===== src/rtl/spi_pkg.sv =====
// Shared definitions for the SPI peripheral: FSM states, mode bit positions, word width.
package spi_pkg;

  typedef enum logic {
    IDLE   = 1'b0,
    ACTIVE = 1'b1
  } spi_state_t;

  localparam int CPOL_BIT = 1;
  localparam int CPHA_BIT = 0;
  localparam int SPI_DATA_W = 16;

endpackage


===== src/rtl/spi_input_sync.sv =====
// Multi-flop synchronizer for one SPI pin, with registered level and edge strobes.
module spi_input_sync #(
  parameter int   STAGES  = 2,
  parameter logic RST_VAL = 1'b0
) (
  input  logic i_Clk,
  input  logic i_Rst,
  input  logic d,
  output logic level,
  output logic rise,
  output logic fall
);

  logic [STAGES-1:0] sync;

  // Strobes and level are registered together so they stay aligned for the consumer.
  always_ff @(posedge i_Clk or posedge i_Rst) begin
    if (i_Rst) begin
      sync  <= {STAGES{RST_VAL}};
      level <= RST_VAL;
      rise  <= 1'b0;
      fall  <= 1'b0;
    end else begin
      sync  <= {sync[STAGES-2:0], d};
      level <= sync[STAGES-1];
      rise  <= sync[STAGES-1] & ~level;
      fall  <= ~sync[STAGES-1] & level;
    end
  end

endmodule


===== src/rtl/spi_slave_peripheral.sv =====
// SPI slave endpoint: oversampled bus, configurable mode/length/bit order,
// one-deep TX holding register, multi-word frames with sticky error flags.
module spi_slave_peripheral
  import spi_pkg::*;
#(
  parameter int SYNC_STAGES      = 2,
  parameter int MAX_WORDS_PER_CS = 8,
  localparam int CNT_W           = $clog2(MAX_WORDS_PER_CS + 1)
) (
  input  logic             i_Clk,
  input  logic             i_Rst,
  input  logic [1:0]       i_spi_mode,
  input  logic [3:0]       i_data_length,
  input  logic             i_TX_MSB_first,
  input  logic             i_RX_MSB_first,
  input  logic [15:0]      i_TX_Data,
  input  logic             i_TX_DV,
  output logic             o_TX_Ready,
  output logic             o_RX_DV,
  output logic [15:0]      o_RX_Data,
  output logic [CNT_W-1:0] o_RX_Count,
  output logic             o_Busy,
  output logic             o_TX_Underrun,
  output logic             o_Frame_Err,
  input  logic             i_Clr_Flags,
  input  logic             i_SPI_Clk,
  input  logic             i_SPI_MOSI,
  input  logic             i_SPI_CS_n,
  output logic             o_SPI_MISO,
  output logic             o_SPI_MISO_En
);

  spi_state_t state;
  logic sclk_lvl, sclk_rise, sclk_fall;
  logic mosi_lvl, mosi_rise_unused, mosi_fall_unused;
  logic cs_lvl_unused, cs_rise, cs_fall;

  logic [1:0]  mode_q;
  logic [3:0]  len_q;
  logic        tx_msb_q, rx_msb_q;
  logic [3:0]  bit_cnt;
  logic [15:0] tx_sh, rx_sh, rx_next, load_word;
  logic        hold_full;
  logic [15:0] hold_data;
  logic        lead, trail, sample, drive, cs_fall_go, word_done, consume;

  spi_input_sync #(.STAGES(SYNC_STAGES), .RST_VAL(1'b0)) u_sync_sclk (
    .i_Clk(i_Clk), .i_Rst(i_Rst), .d(i_SPI_Clk),
    .level(sclk_lvl), .rise(sclk_rise), .fall(sclk_fall));
  spi_input_sync #(.STAGES(SYNC_STAGES), .RST_VAL(1'b0)) u_sync_mosi (
    .i_Clk(i_Clk), .i_Rst(i_Rst), .d(i_SPI_MOSI),
    .level(mosi_lvl), .rise(mosi_rise_unused), .fall(mosi_fall_unused));
  spi_input_sync #(.STAGES(SYNC_STAGES), .RST_VAL(1'b1)) u_sync_cs (
    .i_Clk(i_Clk), .i_Rst(i_Rst), .d(i_SPI_CS_n),
    .level(cs_lvl_unused), .rise(cs_rise), .fall(cs_fall));

  // Returns {next MISO bit, shifted register}; MSB-first reads bit 'len' then shifts left.
  function automatic logic [16:0] pop_word(input logic [15:0] w, input logic [3:0] len,
                                           input logic msb);
    return msb ? {w[len], w << 1} : {w[0], w >> 1};
  endfunction

  always_comb begin
    lead       = mode_q[CPOL_BIT] ? sclk_fall : sclk_rise;
    trail      = mode_q[CPOL_BIT] ? sclk_rise : sclk_fall;
    sample     = mode_q[CPHA_BIT] ? trail : lead;
    drive      = mode_q[CPHA_BIT] ? lead : trail;
    cs_fall_go = (state == IDLE) && cs_fall;
    word_done  = (state == ACTIVE) && !cs_rise && sample && (bit_cnt == len_q);
    consume    = cs_fall_go || word_done;
    load_word  = hold_full ? hold_data : 16'h0000;
    rx_next    = rx_msb_q ? {rx_sh[14:0], mosi_lvl}
                          : ((rx_sh >> 1) | (16'(mosi_lvl) << len_q));
  end

  // Holding register: a consume on an empty register leaves a same-cycle write intact.
  always_ff @(posedge i_Clk or posedge i_Rst) begin
    if (i_Rst) begin
      hold_full <= 1'b0;
      hold_data <= 16'h0000;
    end else begin
      if (consume && hold_full) hold_full <= 1'b0;
      if (i_TX_DV && !hold_full) begin
        hold_full <= 1'b1;
        hold_data <= i_TX_Data;
      end
    end
  end
  assign o_TX_Ready = ~hold_full;

  always_ff @(posedge i_Clk or posedge i_Rst) begin
    if (i_Rst) begin
      o_TX_Underrun <= 1'b0;
      o_Frame_Err   <= 1'b0;
    end else if (i_Clr_Flags) begin
      o_TX_Underrun <= 1'b0;
      o_Frame_Err   <= 1'b0;
    end else begin
      if (consume && !hold_full) o_TX_Underrun <= 1'b1;
      if ((state == ACTIVE) && cs_rise && (bit_cnt != 4'd0)) o_Frame_Err <= 1'b1;
    end
  end

  always_ff @(posedge i_Clk or posedge i_Rst) begin
    if (i_Rst) begin
      state      <= IDLE;
      mode_q     <= 2'b00;
      len_q      <= 4'd0;
      tx_msb_q   <= 1'b1;
      rx_msb_q   <= 1'b1;
      bit_cnt    <= 4'd0;
      tx_sh      <= 16'h0000;
      rx_sh      <= 16'h0000;
      o_RX_DV    <= 1'b0;
      o_RX_Data  <= 16'h0000;
      o_RX_Count <= '0;
      o_Busy     <= 1'b0;
      o_SPI_MISO <= 1'b0;
    end else begin
      o_RX_DV <= 1'b0;
      case (state)
        IDLE: if (cs_fall) begin
          mode_q     <= i_spi_mode;
          len_q      <= i_data_length;
          tx_msb_q   <= i_TX_MSB_first;
          rx_msb_q   <= i_RX_MSB_first;
          bit_cnt    <= 4'd0;
          rx_sh      <= 16'h0000;
          o_RX_Count <= '0;
          o_Busy     <= 1'b1;
          state      <= ACTIVE;
          if (!i_spi_mode[CPHA_BIT])
            {o_SPI_MISO, tx_sh} <= pop_word(load_word, i_data_length, i_TX_MSB_first);
          else
            tx_sh <= load_word;
        end
        ACTIVE: begin
          if (cs_rise) begin
            state      <= IDLE;
            o_Busy     <= 1'b0;
            o_SPI_MISO <= 1'b0;
          end else begin
            if (sample) begin
              if (bit_cnt == len_q) begin
                o_RX_DV   <= 1'b1;
                o_RX_Data <= rx_next;
                rx_sh     <= 16'h0000;
                bit_cnt   <= 4'd0;
                tx_sh     <= load_word;
                if (o_RX_Count != CNT_W'(MAX_WORDS_PER_CS)) o_RX_Count <= o_RX_Count + 1'b1;
              end else begin
                rx_sh   <= rx_next;
                bit_cnt <= bit_cnt + 4'd1;
              end
            end
            if (drive) {o_SPI_MISO, tx_sh} <= pop_word(tx_sh, len_q, tx_msb_q);
          end
        end
        default: state <= IDLE;
      endcase
    end
  end
  assign o_SPI_MISO_En = o_Busy;

endmodule

===== config.mk =====
export PLATFORM = ihp-sg13g2
export DESIGN_NAME = spi_slave_peripheral
export DESIGN_NICKNAME = d
export VERILOG_FILES = /design/src/rtl/spi_pkg.sv /design/src/rtl/spi_input_sync.sv /design/src/rtl/spi_slave_peripheral.sv
export SDC_FILE = /design/constraint.sdc
export NUM_CORES = 1
export LEC_CHECK = 0
export BUFFER_PORTS_ARGS = -buffer_cell sg13g2_buf_2
export CAP_MARGIN = 20
export CORE_ASPECT_RATIO = 1.75
export CORE_MARGIN = 30
export CORE_UTILIZATION = 45
export CTS_BUF_LIST = sg13g2_buf_8
export CTS_CLUSTER_SIZE = 8
export DETAILED_ROUTE_END_ITERATION = 8
export GPL_ROUTABILITY_DRIVEN = 0
export PLACE_DENSITY = 0.76
export SYNTH_ARGS = -nofsm -noshare
export SYNTH_HDL_FRONTEND = slang
export SYNTH_SLANG_ARGS = --single-unit

===== constraint.sdc =====
create_clock -name i_Clk -period 3.73 [get_ports i_Clk]
set_input_delay 0.373 -clock i_Clk [delete_from_list [all_inputs] [get_ports i_Clk]]
set_output_delay 0.373 -clock i_Clk [all_outputs]
set_load 0.02 [all_outputs]

## Yosys cells after proc, flatten, opt, wreduce, memory -nomap -nowiden

Index checks and enable logic that the tools add are counted.

- Add/subtract/negate cells: 2
- Magnitude comparators: 2
- Equal/unequal tests: 12
- Shift operators: 1
- Mux-type cells: 55
- Bitwise gates (word level): 12
- Reductions and logical operators: 23

Operators with widths:

| cell | count |
|---|---|
| 16-bit 2-to-1 mux | 12 |
| 16-bit one-hot mux with 2 select lines | 2 |
| 17-bit 2-to-1 mux | 2 |
| 4-bit 2-to-1 mux | 8 |
| 1-bit 2-to-1 mux | 24 |
| 15-bit by 16-bit bitwise OR with 16-bit output | 1 |
| 4-bit one-hot mux with 2 select lines | 2 |
| 1-bit by 4-bit << shifter with 16-bit output | 1 |
| 4-bit by 5-bit less-than comparator with 1-bit output, second input constant | 2 |
| 2-bit by 1-bit != test with 1-bit output, second input constant | 5 |
| 1-bit logical AND | 9 |
| 3-bit by 1-bit != test with 1-bit output, second input constant | 3 |
| 4-bit by 1-bit adder with 4-bit output, second input constant | 2 |
| 1-bit binary-select mux with 4-bit select | 2 |
| 4-bit AND reduction | 2 |
| 1-bit inverter | 7 |
| 1-bit one-hot mux with 2 select lines | 3 |
| 3-bit AND reduction | 2 |
| 2-bit nonzero test | 3 |
| 5-bit AND reduction | 1 |
| 1-bit AND | 4 |
| 4-bit == test | 1 |
| 2-bit != test, second input constant | 2 |
| 4-bit != test, second input constant | 1 |
| 4 further kinds | 6 |

- Register bits after elaboration: 100
- Bits of input ports: 31
- Output and inout port bits: 27
- Word-level logic and storage cells: 134

## Logic depth before layout (Yosys ltp)

- Word-level depth: 8
- Mapped depth: 9
- Mapped depth without buffers: 6

## Modules after synthesis

From an unflattened synthesis, not the netlist that was laid out.

- Cells, all modules: 502
- Area, all modules: 9,372.9 um^2

Modules (own cells, without submodules):

| module | times used | cells an instance | area each (um^2) | seq. area each (um^2) |
|---|---|---|---|---|
| spi_slave_peripheral | 1 | 476 | 8,549.2 | 4,262.0 |
| spi_input_sync at u_sync_mosi ... | 2 | 8 | 268.5 | 244.9 |
| spi_input_sync at u_sync_cs | 1 | 10 | 286.7 | 244.9 |

## Worst setup path after synthesis

No wires, ideal clock.

- Kind: register -> register
- Start: register len_q[0]
- End: register o_RX_Count[3]
- Library setup time: 121 ps
- Arrival: 1,194 ps
- Data required time: 3,609 ps
- Slack: 2,415 ps
- Cell stages (with the launch flop): 9
- Buffers on the path: 2
- Clock period less this slack: 1,315 ps
- Path through: dfrbpq_1 -> buf_16 -> xnor2_1 -> nand4_1 -> buf_4 -> nor4_2 -> nand4_1 -> xnor2_1 -> nor2_2

- Longest elaborated chain between the ends: 3

Ends and longest elaborated chain:

| element | line | text |
|---|---|---|
| from (decl) | spi_slave_peripheral.sv:39 | `logic [3:0] len_q;` |
| from (signal assigned) | spi_slave_peripheral.sv:124 | `len_q <= i_data_length;` |
| 4-bit == test | spi_slave_peripheral.sv:144 | `if (bit_cnt == len_q) begin` |
| 2-bit by 1-bit != test with 1-bit output (no line) | n/a |  |
| 5-bit AND reduction (no line) | n/a |  |
| to (signal assigned) | spi_slave_peripheral.sv:150 | `if (o_RX_Count != CNT_W'(MAX_WORDS_PER_CS)) o_RX_Count <= o_RX_Count + 1'b1;` |
| to (decl) | spi_slave_peripheral.sv:21 | `output logic [CNT_W-1:0] o_RX_Count,` |

No other way between the ends.
A chain may end at the register's enable or synchronous reset.

## Worst setup path in the final report

- Start: register len_q[1]
- End: register o_RX_Data[12]

- Longest elaborated chain between the ends: 3
- Elaborated cells on any way between the ends: 5
- Classes of those cells: eq/ne (1); shift (1); mux (1); bitwise (1); reduce/logical (1)

Ends and longest elaborated chain:

| element | line | text |
|---|---|---|
| 1-bit by 4-bit << shifter with 16-bit output | spi_slave_peripheral.sv:73 | `: ((rx_sh >> 1) \| (16'(mosi_lvl) << len_q));` |
| 15-bit by 16-bit bitwise OR with 16-bit output | spi_slave_peripheral.sv:73 |  |
| 16-bit 2-to-1 mux | spi_slave_peripheral.sv:72 | `rx_next = rx_msb_q ? {rx_sh[14:0], mosi_lvl}` |
| to (signal assigned) | spi_slave_peripheral.sv:146 | `o_RX_Data <= rx_next;` |
| to (decl) | spi_slave_peripheral.sv:20 | `output logic [15:0] o_RX_Data,` |

Parallel ways exist; a longest one is shown, timed or not.

==> flow_summary.toml <==
[outcome]
status = "complete, but fails checks"
violations = "max-fanout violations"

[cts]
numCtsBuffers = 17
postCtsSetupRepairBufs = 0
h-tree-depth = 4
path_clk_slew_ns = 0.03
cts_tree = "done"
cts_hold_buffers = 0
cts_buffer_depth = 2
cts.repair.resized = 0
cts_root_buffer = "buf_8"
clock_latency_ns = 0.23
cts_sinks = 100

[floorplanning]
initial_utilization_pct = 45.74
die-area_um2 = 43710
pin_count = 58
chipHeight_um = 255
fp-row-count = 51
core_um2 = 21380
dieWidth_um = 171.4
taps = 0

[global_route]
grt_max_degree = 17
antenna_found_initial = 0
grt_pass1_wl_um = 29580
overflow = 0
grt_usage_pct = 6.035
grt_pass1_vias = 4119

[layout]
nNetsFinal = 665
diodes = 0
area_delta_synth_final_pct = 9.723
fill_cells = 1200
multi_input_area_um2 = 4318
drive_above_1_share_pct = 12.42
layout.cells.non_filler = 644
seq_area_um2 = 4899

[power]
irDropWorstVdd_v = 0.003370
power_density_nw_per_um2 = 379.9
power.leakage_nw = 727.8
p_total_w = 0.004076

[logic_synthesis]
ys_warn_count = 1
syn-num-nets = 573
synthTopCellsByCount = "dfrbpq_1, mux2_1, a21oi_1, nor2_1, o21ai_1"
yosys-top-cells-area = "dfrbpq_1, mux2_1, a21oi_1, o21ai_1, nor2_1"
ys.flop_type = "dfrbpq_1"
avgSynthCellArea_um2 = 18.04
ys_ff_latch = 100
syn_inst = 542
synth.top_cell.area_share_pct = 50.11
synth_cell_types = 35
yosysTopAreaCell = "dfrbpq_1"
ys_seq_area_share_pct = 50.11
yosysMostFrequentCell = "dfrbpq_1"
netlist_area_um2 = 9778

[critical_path]
critPathLaunchType = "flop"
rr_endpoint = "o_RX_Data[12]"
critPathCaptureType = "flop"
r2r_slack_ns = 1.84
ff2ff_path_depth = 6
reg2reg_from = "len_q[1]"
startpoint = "len_q[1]"
crit_arrival_ns = 2.00
endpoint = "o_RX_Data[12]"
required_ns = 3.84
crit_fanout = 8
worst-setup-path-type = "flop to flop"

[drt]
drc = 0
ant_nets = 0
post_drt_wl_per_cell_um = 29.46
metal3_wirelength_um = 6771
wl_metal4_um = 1134
drtIter0Drc = 331
via_per_inst = 6.762
first_pass_iters = 4
wl_um = 18970
drt-metal2-wl_um = 11060
vias = 4355
top_layer = "Metal5"

[placed_design]
placed_cells = 615
dpl.hpwl_um = 15030
portBuffers = 57

[run]
drv_cap = 0

[timing]
rsz0062_at_grt = "false"
fmax_mhz = 528.3
skew_ns = 0.008238
fin_crit_sh_pct = 50.74
fin_crit_ns = 1.893
setup_viol_count_final = 0
final.setup.tns_ns = 0
drv_fanout = 1
hold_viol = 0
tightest_slew_ns = 0.4357
slew_headroom_pct = 82.62
drv_slew = 0

[hold_path]
hold_path.class = "flop to flop"
==> layer usage <==
layer / vias to the layer above / GRT usage [%]
Metal1: 2188 / -
Metal2: 1985 / 17.38
Metal3: 180 / 7.560
Metal4: 2 / 0.2333
Metal5: - / 0
==> cell type report <==
cell class	instances	share of cell area [%]
clock buffers	17	3.738
multi-input cells	381	40.25
inverters	17	0.8625
clock inverters	12	0.6088
repair buffers	117	8.879
flip-flops and latches	100	45.66
==> worst min-delay path by stage <==
stage | from | slack, ns | cells after the start | endpoint
floorplan | u_sync_cs.sync[0] | 0.18 | 0 | u_sync_cs.sync[1]
finish | u_sync_mosi.sync[1] | 0.19 | 0 | u_sync_mosi.level
global placement | u_sync_mosi.sync[1] | 0.18 | 0 | u_sync_mosi.level
global route | i_SPI_MOSI | 0.18 | 1 | u_sync_mosi.sync[0]
detailed placement | u_sync_mosi.sync[0] | 0.18 | 0 | u_sync_mosi.sync[1]
CTS | u_sync_mosi.sync[1] | 0.19 | 0 | u_sync_mosi.level
==> kinds of logic (layout without fill, tap and decap cells) <==
kind of cell / Yosys count / count (layout) / synth area share, %
DFF: 100 / 100 / 50.11
buffers and inverters: 61 / 163 / 5.734
and+or+nand+nor: 157 / 157 / 13.97
AOI/OAI and AO/OA: 144 / 144 / 14.56
xor gates and xnor gates: 7 / 7 / 1.039
muxes: 73 / 73 / 14.59
==> layout by cell type, fill, tap and decap left out, types with 3 or more instances in the layout <==
cell	Yosys	layout
a22oi_1	23	23
inv_1	17	29
buf_8	6	17
and2_1	12	12
o21ai_1	46	46
nand3_1	23	23
nor2_1	46	46
buf_1	33	60
nor2b_1	19	19
a221oi_1	3	3
nand4_1	5	5
a21oi_1	56	56
a21o_1	15	15
nand2_1	16	16
buf_2	3	57
dfrbpq_1	100	100
mux4_1	5	5
mux2_1	67	67
nand2b_1	20	20
xnor2_1	5	5
==> power by group <==
part | switching [W] | internal, W
registers | 0.000277 | 0.00199
logic | 0.000594 | 0.000598
clock network | 0.000273 | 0.000342
total | 0.00114 | 0.00293
==> state kept, by name, summed over array words and instances (netlist names), 2 cells and up <==
| signal | count |
|---|---|
| u_sync_cs.sync | 2 |
| hold_data | 16 |
| o_RX_Count | 4 |
| u_sync_sclk.sync | 2 |
| bit_cnt | 4 |
| u_sync_mosi.sync | 2 |
| mode_q | 2 |
| o_RX_Data | 16 |
| tx_sh | 16 |
| rx_sh | 16 |
| len_q | 4 |
==> critical path, cell delays in order (launching register included) <==
cell and delay (ns):
dfrbpq_1 0.26, xnor2_1 0.13, nand4_1 0.39, nor4_2 0.29
buf_1 0.25, buf_1 0.24, mux2_1 0.21
==> per-stage QoR <==
stage / setup slack (ns) / hold slack, ns / utilization, % / area, um^2
final: 1.837 / 0.1928 / 50.19 / 10730
after global routing: 1.687 / 0.1804 / 50.19 / 10730
after CTS: 1.834 / 0.1947 / 50.19 / 10730
after detailed placement: 1.837 / 0.1848 / 48.01 / 10260
after global placement: 1.924 / 0.1847 / 48.01 / 10260
after floorplan: 1.427 / 0.1836 / - / 9778
Note: power is estimated with default switching activity, not from simulation.
